[config.mk]
export PLATFORM = asap7
export DESIGN_NAME = ball_motion_sched
export DESIGN_NICKNAME = d
export VERILOG_FILES = /design/src/rtl/vga_pkg.sv /design/src/rtl/ball_axis_step.sv /design/src/rtl/ball_motion_sched.sv
export SDC_FILE = /design/constraint.sdc
export NUM_CORES = 1
export LEC_CHECK = 0
export ABC_AREA = 1
export BUFFER_PORTS_ARGS = -buffer_cell BUFx4_ASAP7_75t_R
export CAP_MARGIN = 5
export CORE_MARGIN = 1
export CORE_UTILIZATION = 60
export CORNER = TC
export CTS_BUF_LIST = BUFx8_ASAP7_75t_R
export CTS_CLUSTER_SIZE = 25
export DETAILED_ROUTE_END_ITERATION = 8
export GPL_TIMING_DRIVEN = 1
export MAX_ROUTING_LAYER = M5
export PLACE_DENSITY = 0.93
export SKIP_CTS_REPAIR_TIMING = 1
export SYNTH_ARGS = -nofsm -noshare
export SYNTH_HDL_FRONTEND = slang
export SYNTH_SLANG_ARGS = --single-unit
export TNS_END_PERCENT = 20
[constraint.sdc]
# times in ps, capacitances in fF
create_clock -name clk -period 1429 [get_ports clk]
set_input_delay 285.8 -clock clk [delete_from_list [all_inputs] [get_ports clk]]
set_output_delay 285.8 -clock clk [all_outputs]
set_load 2 [all_outputs]
[src/rtl/vga_pkg.sv]
// Shared constants and types for the VGA sprite path: screen size
// defaults, coordinate width, direction encoding and the motion
// scheduler's state encoding.
package vga_pkg;

    // Visible screen size defaults.
    localparam int HPIXELS_DEF = 640;
    localparam int VPIXELS_DEF = 480;

    // Width of every sprite coordinate.
    localparam int COORD_W = 11;

    // Direction encoding used on both axes.
    // Forward is right (h) or down (v). Back is left (h) or up (v).
    localparam logic DIR_FWD  = 1'b0;
    localparam logic DIR_BACK = 1'b1;

    // Motion scheduler states. HORZ and VERT are visited once per ball.
    typedef enum logic [1:0] {
        ST_IDLE = 2'd0,
        ST_HORZ = 2'd1,
        ST_VERT = 2'd2,
        ST_DONE = 2'd3
    } sched_state_t;

endpackage

[src/rtl/ball_axis_step.sv]
// Single-axis step-and-bounce for one sprite coordinate.
// Purely combinational. The scheduler shares one instance between
// its horizontal and vertical phases.
// All sums are carried at COORD_W+1 bits so the wall test cannot wrap.
module ball_axis_step
    import vga_pkg::*;
#(
    parameter int BALL_SIZE = 8
) (
    input  logic [COORD_W-1:0] i_p,
    input  logic               i_d,
    input  logic [3:0]         i_spd,
    input  logic [COORD_W-1:0] i_max,
    output logic [COORD_W-1:0] o_p,
    output logic               o_d,
    output logic               o_flip
);

    logic [COORD_W:0] w_p_ext;
    logic [COORD_W:0] w_spd_ext;
    logic [COORD_W:0] w_max_ext;
    logic [COORD_W:0] w_fwd_sum;
    logic             w_spd_zero;
    logic             w_hit;

    // Wall test for the current direction. A zero speed never moves and never bounces.
    always_comb begin
        w_p_ext    = {1'b0, i_p};
        w_spd_ext  = (COORD_W+1)'(i_spd);
        w_max_ext  = {1'b0, i_max};
        w_fwd_sum  = w_p_ext + (COORD_W+1)'(BALL_SIZE) + w_spd_ext;
        w_spd_zero = (i_spd == 4'd0);

        if (i_d == DIR_FWD) begin
            // The far edge of the sprite would reach or pass the limit.
            w_hit = !w_spd_zero && (w_fwd_sum >= w_max_ext);
        end else begin
            // Moving back would go below coordinate zero.
            w_hit = !w_spd_zero && (w_p_ext < w_spd_ext);
        end
    end

    // Next position and direction. On a bounce the position is held for this frame.
    always_comb begin
        o_flip = w_hit;
        o_d    = w_hit ? ~i_d : i_d;
        if (w_hit || w_spd_zero) begin
            o_p = i_p;
        end else if (i_d == DIR_FWD) begin
            o_p = i_p + COORD_W'(i_spd);
        end else begin
            o_p = i_p - COORD_W'(i_spd);
        end
    end

endmodule

[src/rtl/ball_motion_sched.sv]
// Per-frame motion scheduler for N bouncing sprites.
//
// A vblank rising edge is detected in the clk domain and registered.
// One cycle later the FSM accepts it. It then steps each ball through
// HORZ (x / h_dir) and VERT (y / v_dir), one ball after another.
// A single ball_axis_step instance is muxed between the two axes.
// This means at most one bounce can happen per cycle.
//
// Interface contract:
//   Frame start is the registered rise of vblank, seen once per edge.
//   It is accepted only in IDLE, and only if pause is low or a step is armed.
//   A frame start that arrives in any other state is dropped and sets overrun.
//   busy is high from the first HORZ through DONE.
//   frame_done pulses for one cycle in DONE.
//   At that point every position and direction output holds the new frame's values.
module ball_motion_sched
    import vga_pkg::*;
#(
    parameter int N_BALLS   = 4,
    parameter int BALL_SIZE = 8,
    parameter int HPIXELS   = HPIXELS_DEF,
    parameter int VPIXELS   = VPIXELS_DEF
) (
    input  logic                         clk,
    input  logic                         rst_n,
    input  logic                         vblank,
    input  logic [3:0]                   speed,
    input  logic                         pause,
    input  logic                         step,
    output logic [COORD_W*N_BALLS-1:0]   ball_x,
    output logic [COORD_W*N_BALLS-1:0]   ball_y,
    output logic [2*N_BALLS-1:0]         ball_dir,
    output logic                         busy,
    output logic                         frame_done,
    output logic [15:0]                  bounce_cnt,
    output logic                         overrun,
    output sched_state_t                 dbg_state
);

    localparam int IDX_W = (N_BALLS > 1) ? $clog2(N_BALLS) : 1;
    localparam logic [IDX_W-1:0] LAST_IDX = IDX_W'(N_BALLS - 1);

    // Edge detection.
    logic                r_vblank_q;
    logic                r_rise;
    logic                w_rise;

    // Scheduler state.
    sched_state_t        r_state;
    logic [IDX_W-1:0]    r_idx;
    logic [3:0]          r_spd;
    logic                r_busy;
    logic                r_frame_done;
    logic                r_step_armed;
    logic                r_overrun;
    logic [15:0]         r_bounce_cnt;

    // Per-ball positions and directions.
    logic [COORD_W-1:0]  r_x    [N_BALLS];
    logic [COORD_W-1:0]  r_y    [N_BALLS];
    logic                r_hdir [N_BALLS];
    logic                r_vdir [N_BALLS];

    // Shared axis step.
    logic                w_is_vert;
    logic                w_active;
    logic [COORD_W-1:0]  w_p;
    logic                w_d;
    logic [COORD_W-1:0]  w_max;
    logic [COORD_W-1:0]  w_p_next;
    logic                w_d_next;
    logic                w_flip;

    assign w_rise = vblank & ~r_vblank_q;

    // Register vblank every cycle and hold the rise for the FSM.
    always_ff @(posedge clk or negedge rst_n) begin
        if (!rst_n) begin
            r_vblank_q <= 1'b0;
            r_rise     <= 1'b0;
        end else begin
            r_vblank_q <= vblank;
            r_rise     <= w_rise;
        end
    end

    // Select the axis operands for the ball currently being processed.
    always_comb begin
        w_is_vert = (r_state == ST_VERT);
        w_active  = (r_state == ST_HORZ) || (r_state == ST_VERT);
        w_p       = w_is_vert ? r_y[r_idx]    : r_x[r_idx];
        w_d       = w_is_vert ? r_vdir[r_idx] : r_hdir[r_idx];
        w_max     = w_is_vert ? COORD_W'(VPIXELS) : COORD_W'(HPIXELS);
    end

    ball_axis_step #(
        .BALL_SIZE (BALL_SIZE)
    ) u_axis (
        .i_p    (w_p),
        .i_d    (w_d),
        .i_spd  (r_spd),
        .i_max  (w_max),
        .o_p    (w_p_next),
        .o_d    (w_d_next),
        .o_flip (w_flip)
    );

    // Scheduler FSM: frame accept, per-ball axis walk, and pause/step/overrun bookkeeping.
    always_ff @(posedge clk or negedge rst_n) begin
        if (!rst_n) begin
            r_state      <= ST_IDLE;
            r_idx        <= '0;
            r_spd        <= '0;
            r_busy       <= 1'b0;
            r_frame_done <= 1'b0;
            r_step_armed <= 1'b0;
            r_overrun    <= 1'b0;
            for (int i = 0; i < N_BALLS; i++) begin
                r_x[i]    <= COORD_W'(16 + 64 * i);
                r_y[i]    <= COORD_W'(16 + 48 * i);
                r_hdir[i] <= i[0];
                r_vdir[i] <= i[1];
            end
        end else begin
            r_frame_done <= 1'b0;

            // A step arms one update only while paused.
            if (pause && step) begin
                r_step_armed <= 1'b1;
            end

            case (r_state)
                ST_IDLE: begin
                    if (r_rise && (!pause || r_step_armed)) begin
                        r_spd        <= speed;
                        r_idx        <= '0;
                        r_step_armed <= 1'b0;
                        r_busy       <= 1'b1;
                        r_state      <= ST_HORZ;
                    end
                end
                ST_HORZ: begin
                    r_x[r_idx]    <= w_p_next;
                    r_hdir[r_idx] <= w_d_next;
                    r_state       <= ST_VERT;
                end
                ST_VERT: begin
                    r_y[r_idx]    <= w_p_next;
                    r_vdir[r_idx] <= w_d_next;
                    if (r_idx == LAST_IDX) begin
                        r_frame_done <= 1'b1;
                        r_state      <= ST_DONE;
                    end else begin
                        r_idx   <= r_idx + IDX_W'(1);
                        r_state <= ST_HORZ;
                    end
                end
                ST_DONE: begin
                    r_busy  <= 1'b0;
                    r_state <= ST_IDLE;
                end
                default: begin
                    r_busy  <= 1'b0;
                    r_state <= ST_IDLE;
                end
            endcase

            // A frame start that arrives mid-sequence is dropped but remembered.
            if (r_rise && (r_state != ST_IDLE)) begin
                r_overrun <= 1'b1;
            end
        end
    end

    // Count direction flips, saturating at all-ones.
    always_ff @(posedge clk or negedge rst_n) begin
        if (!rst_n) begin
            r_bounce_cnt <= '0;
        end else if (w_active && w_flip && (r_bounce_cnt != 16'hFFFF)) begin
            r_bounce_cnt <= r_bounce_cnt + 16'd1;
        end
    end

    // Flatten per-ball registers onto the pixel-compare buses.
    for (genvar g = 0; g < N_BALLS; g++) begin : g_flat
        assign ball_x[COORD_W*g +: COORD_W] = r_x[g];
        assign ball_y[COORD_W*g +: COORD_W] = r_y[g];
        assign ball_dir[2*g +: 2]           = {r_vdir[g], r_hdir[g]};
    end

    assign busy       = r_busy;
    assign frame_done = r_frame_done;
    assign bounce_cnt = r_bounce_cnt;
    assign overrun    = r_overrun;
    assign dbg_state  = r_state;

endmodule

# [After elaboration in Yosys (flattened, before gate mapping)]
# Cells that the tools add are included.
[word_totals] ff_bits=126 inputBits=9 output_inout_bits=117
[op_classes] add_sub_neg=6 order_cmp=4 eq_ne=7 muxes=40 bitwise=4 reduce_logical=21
[ops] cell="bitwise mux 44 bit" n=2
[ops] cell="2-to-1 mux 11 bit" n=8
[ops] cell="binary-select mux 11 bit (select 2 bit)" n=2
[ops] cell="demux 11 bit (select 2 bit)" n=1
[ops] cell="adder 16 x 1 -> 16 bit, second input constant" n=1
[ops] cell="inequality test 16 bit, second input constant" n=1
[ops] cell="2-to-1 mux 1 bit" n=14
[ops] cell="adder 11 x 4 -> 12 bit, second input constant" n=1
[ops] cell="adder 12 x 4 -> 12 bit" n=1
[ops] cell=">= comparator 12 x 10 -> 1 bit" n=1
[ops] cell="adder 11 x 4 -> 11 bit" n=1
[ops] cell="less-than comparator 11 x 4 -> 1 bit" n=1
[ops] cell="subtractor 11 x 4 -> 11 bit" n=1
[ops] cell="2-to-1 mux 10 bit" n=1
[ops] cell="bitwise mux 4 bit" n=2
[ops] cell="logical AND 1 bit" n=8
[ops] cell="2-to-1 mux 2 bit" n=4
[ops] cell="one-hot mux 2 bit (4 select lines)" n=1
[ops] cell="equality test 2 bit, second input constant" n=3
[ops] cell="nonzero test 2 bit" n=3
[ops] cell="binary-select mux 1 bit (select 2 bit)" n=2
[ops] cell="logical NOT 4 bit" n=1
[ops] cell="inequality test 2 bit, second input constant" n=2
[ops] cell="one-hot mux 2 bit (2 select lines)" n=1
[ops] cell="14 further kinds" n=19

# [Longest topological paths before layout]
# Gate-level depths: netlist of the first run.
[logic_depth] depth_word=13 mapped_depth=20 ltp_nobuf=19

# [By module]
# From an unflattened synthesis of the first run, not the netlist that was laid out.
[hier_totals] hier_cells=957 hier_area_um2=123.201
[modules_own_cells] mod="ball_motion_sched" n_inst=1 cells_each=690 area_each_um2=96.155 seq_area_each_um2=47.764
[modules_own_cells] mod="ball_axis_step" n_inst=1 cells_each=267 area_each_um2=27.046 seq_area_each_um2=0.000

# [Worst setup path after synthesis of the first run]
# OpenSTA, ideal clock, no wires.
[synth_timing] kind="flip-flop to flip-flop" from="reg r_idx[1]" to="reg r_bounce_cnt[9], in the netlist bounce_cnt[9]" setup_time_ps=20.8 t_arrival_ps=520.5 required_time_ps=1408.2 path_slack_ps=887.6 stages_incl_launch_ff=20 path_buffers=3 synth_period_minus_slack_ps=541.4 path_cell_list="DFFASRHQNx1 BUFx12f NOR2x2 BUFx6f AOI22x1 NAND3x1 NAND2x1 NOR2x1 INVx1 FAx1 INVx1 NAND3x1 AOI21x1 OAI21x1 AOI21x1 NAND2x2 NOR2x2 BUFx6f AND2x4 NOR2x2"
[synth_via] elab_chain_len=12
[synth_rtl] item="start, declared" line_no="ball_motion_sched.sv:50" rtl="logic [IDX_W-1:0] r_idx;"
[synth_rtl] item="start signal, assigned" line_no="ball_motion_sched.sv:154" rtl="r_idx <= r_idx + IDX_W'(1);"
[synth_rtl] item="NOT 2 -> 3 bit (not written as such) *" line_no="ball_motion_sched.sv:91, ball_motion_sched.sv:92"
[synth_rtl] item="binary-select mux 11 bit (select 2 bit)" line_no="ball_motion_sched.sv:91" rtl="w_p = w_is_vert ? r_y[r_idx] : r_x[r_idx];"
[synth_rtl] item="2-to-1 mux 11 bit (not written as such) (2 in a row)" line_no="ball_motion_sched.sv:91"
[synth_rtl] item="2-to-1 mux 11 bit" line_no="ball_motion_sched.sv:91"
[synth_rtl] item="adder 11 x 4 -> 12 bit" line_no="ball_axis_step.sv:31" rtl="w_fwd_sum = w_p_ext + (COORD_W+1)'(BALL_SIZE) + w_spd_ext;"
[synth_rtl] item="adder 12 x 4 -> 12 bit" line_no="ball_axis_step.sv:31"
[synth_rtl] item=">= comparator 12 x 10 -> 1 bit" line_no="ball_axis_step.sv:36" rtl="w_hit = !w_spd_zero && (w_fwd_sum >= w_max_ext);"
[synth_rtl] item="logical AND 1 bit" line_no="ball_axis_step.sv:36"
[synth_rtl] item="2-to-1 mux 1 bit *" line_no="ball_axis_step.sv:34" rtl="if (i_d == DIR_FWD) begin"
[synth_rtl] item="logical AND 1 bit * (2 in a row)" line_no="ball_motion_sched.sv:179" rtl="end else if (w_active && w_flip && (r_bounce_cnt != 16'hFFFF)) begin"
[synth_rtl] item="end signal, assigned" line_no="ball_motion_sched.sv:180" rtl="r_bounce_cnt <= r_bounce_cnt + 16'd1;"
[synth_rtl] item="end, declared" line_no="ball_motion_sched.sv:56" rtl="logic [15:0] r_bounce_cnt;"
# Every way passes the cells marked *; elsewhere a longest branch is shown, timed or not. The select of a mux whose other input is x is not followed.
# A chain may end at the register's enable or synchronous reset.

# [Final worst setup path of the first run]
[layout_timing] from="reg r_idx[1]" to="reg r_bounce_cnt[4], in the netlist bounce_cnt[4]"
# Same word-level chain as after synthesis.

==> results of run 1 <==
-- synth_stat cells (all sizes together) --
| cell type | number |
|---|---|
| INV | 169 |
| NOR2 | 166 |
| DFFASRHQN | 126 |
| AOI21 | 123 |
| NAND2 | 64 |
| OAI21 | 58 |
| AO21 | 37 |
| BUF | 34 |
| AOI22 | 26 |
| XOR2 | 17 |
| AO22 | 12 |
| AND2 | 11 |
| NAND3 | 9 |
| OA21 | 8 |
| AND3 | 5 |
| NOR3 | 4 |
| AND4 | 2 |
| AND5 | 2 |
| AO32 | 2 |
| OAI22 | 2 |
| OR3 | 2 |
| XNOR2 | 2 |
| AO31 | 1 |
| AOI211 | 1 |
| FA | 1 |
| OA211 | 1 |
| OR2 | 1 |
| TIEHI | 1 |
-- state kept, by name (all words and copies together), names as in the netlist, 2 cells and up --
signal,flops
ball_dir,8
ball_y,44
dbg_state,2
bounce_cnt,16
r_idx,2
r_spd,4
ball_x,44
-- kinds of logic (layout without fill, tap and decap cells) --
logic type	after synthesis	after routing	synth area share (%)
other cells	1	126	0.0367
fa+ha+maj	1	1	0.171
buf+inv	203	331	9.22
flops	126	126	40.1
simple gates	266	266	21.5
compound gates	271	271	26.5
xor+xnor	19	19	2.57
-- metal layers --
layer | track usage (%) | vias to the layer above
M4 | 3.10 | 112
M7 | - | -
M3 | 24.8 | 745
M2 | 30.6 | 4810
M6 | - | 0
M5 | 3.61 | 0
M1 | - | 3167
-- path summary, 6_finish.rpt --
path / cells after the start / startpoint / end / slack (ps)
max: 14 / r_idx[1]$_DFFE_PN0P_ / bounce_cnt[4]$_DFFE_PN0P_ / 666
min: 1 / bounce_cnt[15]$_DFFE_PN0P_ / bounce_cnt[15]$_DFFE_PN0P_ / 58
max reg2reg: 14 / r_idx[1]$_DFFE_PN0P_ / bounce_cnt[4]$_DFFE_PN0P_ / 666
min reg2reg: 1 / bounce_cnt[15]$_DFFE_PN0P_ / bounce_cnt[15]$_DFFE_PN0P_ / 58
max in group asynchronous: 2 / rst_n / ball_dir[2]$_DFFE_PN1P_ / 986
min in group asynchronous: 1 / rst_n / ball_y[16]$_DFFE_PN0P_ / 242
-- per-stage QoR --
step / instance area, sq um / instances / hold WS (ps)
floorplan: 125 / 1012 / 54.8
global placement: 138 / 1210 / 56.7
detailed placement: 138 / 1210 / 56.8
CTS: 142 / 1242 / 57.4
global route: 142 / 1242 / 58.7
finish: 142 / 1242 / 58.3
-- critical path: cells and delay by family (launching register included) --
kind                   cells  cell delay, ps
AO/OA/AOI/OAI              4             174
flip-flops                 1             125
AND/OR/NAND/NOR            6             269
buffers and inverters      4             164
-- final cells by class --
cell class              instances  area [sq um]  area share, %
inverters                     169          7.63           5.35
flip-flops and latches        126          47.8           33.5
repair buffers                130          13.2           9.26
well taps                     102          2.97           2.09
clock buffers                  20          3.50           2.46
tie cells                     126          5.51           3.87
multi-input cells             557          60.4           42.4
clock inverters                12          1.43           1.00
==> results.toml, run 1 <==
[run_status]
status = "complete, no violations"

[route]
num_vias = 8834
wl_m4_um = 358
wl_m2_um = 886
drtIter0Drc = 173
routedWlPerCell_um = 2.15
drc_errors = 0
drt_pass1_iterations = 4
antenna_left = 0
routed_via_density = 7.11
drt_wl_total_mm = 2.67
wl_m3_mm = 1.33
highest_layer = "M5"

[critical_path]
crit_chain = "INVx4 -> NOR2x1 -> AO22x1 -> OA21x2 -> AOI21x1 -> INVx2 -> OR3x1 -> INVx1 -> AOI21x1 -> NAND2x2 -> NOR2x2 -> INVx3 -> NOR2x1 -> NOR2x1"
crit_type = "flop to flop"
worst_path_max_delay_cell = "DFFASRHQNx1"
startpoint_type = "flop"
required_ps = 1476
crit_path_max_incr_delay_ps = 125
crit_top_cell = "NOR2x1"
cp_data_arrival_time_ps = 810
cp-end-kind = "flop"
worstPathMaxFanout = 20

[timing]
fin_setup_tns_ps = 0
finalMaxSlewViolations = 0
min_period_over_period_pct = 53.4
fmax_mhz = 1310
grt_setup_unrepaired = "no"
worstMarginPinSlew_ps = 274
setup_ws_ps = 666
setup_viol = 0
finClkSkew_ps = 8.94
hold_viol = 0
period_minus_slack_ps = 763
timing.slew.headroom_pct = 14.4

[global_routing]
grt_max_degree = 67
grt_pass1_wl_mm = 4.20
grt_usage_pct = 16.5
overflow = 0
grt_pass1_vias = 7843

[yosys]
synth_area_per_cell_sq_um = 0.134
synth-seq-cells = 126
synthCells = 887
synth_area_sq_um = 119
yosysTopAreaCell = "DFFASRHQNx1"
synth_top_area_share_pct = 40.1
yosysWarnings = 1
ys_seq_area_share_pct = 40.1
synth_area_leaders = "DFFASRHQNx1 (40%), AOI21x1 (12%), NOR2x1 (11%)"
synth_cell_types = 42

[clock_tree]
htree_levels = 4
ctsLongestPathBuffers = 2
cts_buffers = 17
clk_pin_slew_worst_paths_ps = 17
root_buffer = "BUFx8"
cts_tree = "built"
cts_sinks = 126
clk_latency_ps = 67

[hold_path]
hold_path_class = "flop to flop"

[die]
chipWidth_um = 16.1
core_sq_um = 193
initial_utilization_pct = 61.7
die_area_sq_um = 259
io_pins = 126
die_h_um = 16.1
row_count = 51

[placement]
place.gp.congestion = 0.676
place_ws_ps = 678
dpl.hpwl_mm = 2.04
portBuffers = 125

[job]
cap_violations = 0

[finish]
antennaDiodeCount = 0
mostFrequentLayoutCell = "INVx1"
fill_cells = 915
post-route-util_pct = 73.7
nets = 1137
drive_gt1_share_pct = 20.4
area_delta_synth_final_pct = 19.5
mostFrequentLayoutCells = "INVx1 (160), NOR2x1 (153), DFFASRHQNx1 (126), TIEHIx1 (126), BUFx4 (125)"
Power of run 1 is not shown: default switching activity piles up to over one toggle a cycle in this logic, so the estimate is an artifact.
==> inputs of run 2 (changes only) <==
ABC_AREA = 0   (was 1)
clock period = 730 ps   (was 1429 ps; I/O delays follow)
==> results.toml, run 2 <==
[run_status]
status = "complete, no violations"

[critical_path]
worst_path_max_delay_cell = "OR4x2"
required_ps = 775
cp.buffers_inverters = 3
cp_data_arrival_time_ps = 668
cp-end-kind = "flop"
startpoint_type = "flop"
worstPathMaxFanout = 88
crit_type = "flop to flop"
cp_top_family = "simple AND/OR/NAND/NOR gates"
crit_chain = "BUFx10 -> NOR2x1 -> BUFx3 -> AOI221x1 -> OR3x1 -> FAx1 -> INVx1 -> AO211x2 -> NAND2x1 -> OR4x2 -> OR4x1 -> XNOR2x2"
crit_path_max_incr_delay_ps = 73

[yosys]
synthMostInstantiatedCell = "INVx1"
yosysWarnings = 1
async_flop_share_pct = 100
synth_cell_types = 47
synthCells = 841
synth_top_area_share_pct = 41.7
yosysTopAreaCell = "DFFASRHQNx1"
synthFlopType = "DFFASRHQNx1"
synth_area_leaders = "DFFASRHQNx1 (42%), OA21x2 (9.0%), AO21x1 (6.5%)"
synth-seq-cells = 126
ys_seq_area_share_pct = 41.7
synth_area_sq_um = 114
synth.top_cells.by_count = "INVx1 (127), DFFASRHQNx1 (126), OA21x2 (101)"
synth_area_per_cell_sq_um = 0.136

[timing]
finalMaxSlewViolations = 0
worstMarginPinSlew_ps = 294
timing.slew.headroom_pct = 8.22
grt_setup_unrepaired = "no"
period_minus_slack_ps = 623
holdWs_ps = 56.4
min_period_over_period_pct = 85.3
setup_viol = 0
finClkSkew_ps = 5.19
hold_viol = 0
fin_setup_tns_ps = 0
fmax_mhz = 1610

[clock_tree]
clk_latency_ps = 64
cts_buffers = 17
ctsLongestPathBuffers = 2
root_buffer = "BUFx8"
cts_sinks = 126
clk_pin_slew_worst_paths_ps = 16
htree_levels = 4
cts_tree = "built"

[finish]
mostFrequentLayoutCells = "INVx1 (127), DFFASRHQNx1 (126), TIEHIx1 (126), BUFx4 (125), OA21x2 (101)"
nets = 1073
area_delta_synth_final_pct = 19.2
antennaDiodeCount = 0
post-route-util_pct = 73.4
drive_gt1_share_pct = 36.1
mostFrequentLayoutCell = "INVx1"

[route]
wl_m3_mm = 1.34
routed_via_density = 7.68
num_vias = 9029
drt_pass1_iterations = 4
drc_errors = 0
wl_m4_um = 449
wl_m2_um = 837
antenna_left = 0
drtIter0Drc = 283
drt_wl_total_mm = 2.75
routedWlPerCell_um = 2.34

[die]
core_sq_um = 186
io_pins = 126
row_count = 50
initial_utilization_pct = 61.6
die_h_um = 15.8
die_area_sq_um = 250
chipWidth_um = 15.8

[global_routing]
grt_pass1_vias = 7922
grt_usage_pct = 17.5
grt_max_degree = 93
grt_pass1_wl_mm = 4.20
overflow = 0

[placement]
dpl.hpwl_mm = 1.98
portBuffers = 125
place.gp.congestion = 0.656

[hold_path]
hold_path_class = "flop to flop"

[job]
cap_violations = 0
run 2: layer usage:
layer	GRT usage (%)	share of wire (%)
M7	-	0
M6	-	0
M5	3.85	4.4
M4	4.64	16
M3	26.3	49
M2	31.2	30
run 2: through the flow:
step           instance area (sq um)  setup WS [ps]  instances
2_1_floorplan                    120            182        966
3_3_place_gp                     132            150       1144
3_5_place_dp                     132            130       1144
4_1_cts                          136            127       1175
5_1_grt                          136            100       1175
6_report                         136            107       1175
run 2: kinds of logic (layout without fill, tap and decap cells):
group / Yosys count / in the layout / share of synthesized area, %
AO/OA/AOI/OAI: 289 / 289 / 28.0
buffers and inverters: 183 / 292 / 8.96
adder cells (fa/ha/maj): 1 / 1 / 0.178
XOR/XNOR: 25 / 25 / 3.54
flip-flops: 126 / 126 / 41.7
other: 1 / 126 / 0.0382
AND/OR/NAND/NOR: 216 / 216 / 17.6
run 2: worst reg2reg max path, stage by stage (launching register included):
cell         delay [ps]
DFFASRHQNx1          60
BUFx10               43
NOR2x1              102
BUFx3                45
AOI221x1             38
OR3x1                41
FAx1                 43
INVx1                20
AO211x2              37
NAND2x1              18
OR4x2                73
OR4x1                55
XNOR2x2              30
run 2: final cells by class:
class                      instances  area [sq um]
sequential                       126          47.8
tap                              100          2.92
clock inverter                    12          1.27
clock buffer                      19          3.32
multi-input combinational        531          56.4
inverter                         129          5.69
timing repair buffer             132          13.6
fill                             863          49.4
tie                              126          5.51
run 2: path summary, 6_finish.rpt:
path	from	depth (start not counted)	to	slack, ps
worst max-delay path	r_idx[1]$_DFFE_PN0P_	12	bounce_cnt[3]$_DFFE_PN0P_	107
worst min-delay path	overrun$_DFFE_PN0P_	1	overrun$_DFFE_PN0P_	56
worst max register to register	r_idx[1]$_DFFE_PN0P_	12	bounce_cnt[3]$_DFFE_PN0P_	107
worst min register to register	overrun$_DFFE_PN0P_	1	overrun$_DFFE_PN0P_	56
max in group asynchronous	rst_n	2	ball_dir[5]$_DFFE_PN1P_	461
min in group asynchronous	rst_n	1	ball_x[21]$_DFFE_PN0P_	109
Power of run 2 is left out for the same reason.
==> inputs of run 3 (changes only) <==
CORE_UTILIZATION = 25   (was 60)
PLACE_DENSITY = 0.52   (was 0.93)
SYNTH_HIERARCHICAL = 1   (was default)
SYNTH_MINIMUM_KEEP_SIZE = 0   (was default)
==> results.toml, run 3 <==
[finish]
stdcell_count = 1334
multi_input_area_sq_um = 55.4
drive_gt1_share_pct = 34.5
mostFrequentLayoutCells = "INVx1 (151), TIEHIx1 (127), DFFASRHQNx1 (126), BUFx4 (126), AO21x1 (105)"
antennaDiodeCount = 0
area_delta_synth_final_pct = 27.1
post-route-util_pct = 32.3
mostFrequentLayoutCell = "INVx1"
nets = 1180
fill_cells = 2192
ff_latch_area_sq_um = 47.8
stdcell_area_sq_um = 145

[route]
num_vias = 8921
routedWlPerCell_um = 2.44
drtIter0Drc = 192
drc_errors = 0
antenna_left = 0
routed_via_density = 6.69
drt_pass1_iterations = 4
drt_wl_total_mm = 3.26

[die]
row_count = 78
io_pins = 126
die_area_sq_um = 545
chipWidth_um = 23.3
core_sq_um = 448
initial_utilization_pct = 25.4
die_h_um = 23.3

[timing]
finClkSkew_ps = 5.66
setup_viol = 0
grt_setup_unrepaired = "yes"
finalMaxSlewViolations = 0
min_period_over_period_pct = 99.8
timing.slew.headroom_pct = 18.8
fmax_mhz = 1370
period_minus_slack_ps = 729
fin_setup_tns_ps = 0
worstMarginPinSlew_ps = 260
hold_viol = 0

[yosys]
yosysTopAreaCell = "DFFASRHQNx1"
synth.top_cells.by_count = "INVx1 (155), DFFASRHQNx1 (126), AO21x1 (105)"
synth-seq-cells = 126
async_flop_share_pct = 100
synth_top_area_share_pct = 41.9
synth_area_per_cell_sq_um = 0.131
ys_seq_area_share_pct = 41.9
yosysWarnings = 33
synthFlopType = "DFFASRHQNx1"
synthMostInstantiatedCell = "INVx1"
synth_cell_types = 44
synthCells = 868
synth_area_leaders = "DFFASRHQNx1 (42%), AO21x1 (8.1%), INVx1 (6.0%)"
synth_area_sq_um = 114

[hold_path]
hold_depth = 1
hold_path_class = "flop to flop"
hold_start = "overrun$_DFFE_PN0P_"
whs_endpoint = "overrun$_DFFE_PN0P_"

[placement]
portBuffers = 125
post-place-cells = 1292
dpl.hpwl_mm = 2.43
place.gp.congestion = 0.672
place_area_sq_um = 139

[critical_path]
crit_type = "flop to flop"
r2r_start = "r_idx[0]$_DFFE_PN0P_"
worstPathMaxFanout = 5
required_ps = 774
cp-end-kind = "flop"
startpoint_type = "flop"
rr_endpoint = "bounce_cnt[15]$_DFFE_PN0P_"
worstRegToRegCells = 23
r2r_slack_ps = 1
cp_data_arrival_time_ps = 772

[global_routing]
grt_usage_pct = 9.41
grt_max_degree = 64
m3_usage_pct = 14.6
busiest_layer = "M2"
grtUsagem4_pct = 2.14
grt_pass1_vias = 8098
gr-usage-m2_pct = 16.8
grt_pass1_wl_mm = 4.76
overflow = 0

[run_status]
status = "complete, no violations"

[job]
cap_violations = 0

[clock_tree]
cts_buffers = 17
htree_levels = 4
cts_tree = "built"
cts_sinks = 126
ctsLongestPathBuffers = 2
root_buffer = "BUFx8"
clk_pin_slew_worst_paths_ps = 17
clk_latency_ps = 65
-- run 3: cell count changes in the layout (fill, tap and decap cells not counted), moves of 14 or more --
cell / previous run / this run
NOR2x1: 14 / 71
BUFx3: 4 / 57
OA21x2: 101 / 58
INVx1: 127 / 151
AO21x1: 85 / 105
AND2x2: 22 / 40
OA211x2: 37 / 22
OR2x2: 18 / 4
-- run 3: worst max path at each step --
stage	end	depth (start not counted)	from	slack, ps
finish	bounce_cnt[15]$_DFFE_PN0P_	23	r_idx[0]$_DFFE_PN0P_	1
global route	bounce_cnt[15]$_DFFE_PN0P_	23	r_idx[0]$_DFFE_PN0P_	-16
CTS	bounce_cnt[13]$_DFFE_PN0P_	23	r_idx[0]$_DFFE_PN0P_	-9
detailed placement	bounce_cnt[15]$_DFFE_PN0P_	22	r_idx[0]$_DFFE_PN0P_	-5
global placement	bounce_cnt[15]$_DFFE_PN0P_	22	r_idx[0]$_DFFE_PN0P_	-0.7
floorplan	bounce_cnt[15]$_DFFE_PN0P_	26	r_idx[0]$_DFFE_PN0P_	-47
-- run 3: logic make-up (layout without fill, tap and decap cells) --
group	after synthesis	after routing	share of synthesized area [%]
AO/OA/AOI/OAI	229	229	21.2
XOR/XNOR	27	27	3.92
adder cells (fa/ha/maj)	10	10	1.47
buffers and inverters	205	382	9.63
flip-flops	126	126	41.9
other	2	135	0.0768
AND/OR/NAND/NOR	269	269	21.8
-- run 3: area by class of cell --
class | count | area share [%]
Tap cell | 156 | 3.14
Tie cell | 135 | 4.08
Multi-Input combinational cell | 535 | 38.3
Inverter | 157 | 4.84
Clock inverter | 12 | 0.886
Sequential cell | 126 | 33.0
Timing Repair Buffer | 194 | 13.5
Clock buffer | 19 | 2.30
-- run 3: worst max-delay path, cell delays in order (launching register included) --
cell and delay [ps]:
DFFASRHQNx1 87, BUFx6f 34, BUFx6f 19, BUFx3 19
AND2x2 20, AO21x1 23, OA222x2 36, AOI21x1 19
INVx1 16, FAx1 40, INVx1 27, AND5x1 45
AO211x2 27, AO21x1 23, OA211x2 29, AOI22x1 9
OR4x1 45, AND2x4 25, NOR2x2 11, INVx2 9
OR3x2 33, OR3x2 40, OR5x1 51, NAND2x1 13
-- run 3: through the flow --
stage | worst slack (ps) | hold WS (ps)
global route | -15.7 | 56.2
finish | 1.43 | 55.3
global placement | -0.677 | 55.9
CTS | -8.80 | 55.9
floorplan | -46.7 | 53.7
detailed placement | -4.70 | 55.9
-- run 3: routing by layer --
layer / vias to the layer above / wire [um]
M1: 3271 / -
M2: 5094 / 1310
M3: 476 / 1610
M4: 80 / 246
M5: 0 / 85
M6: 0 / 0
M7: - / 0
Power of run 3 is left out for the same reason.
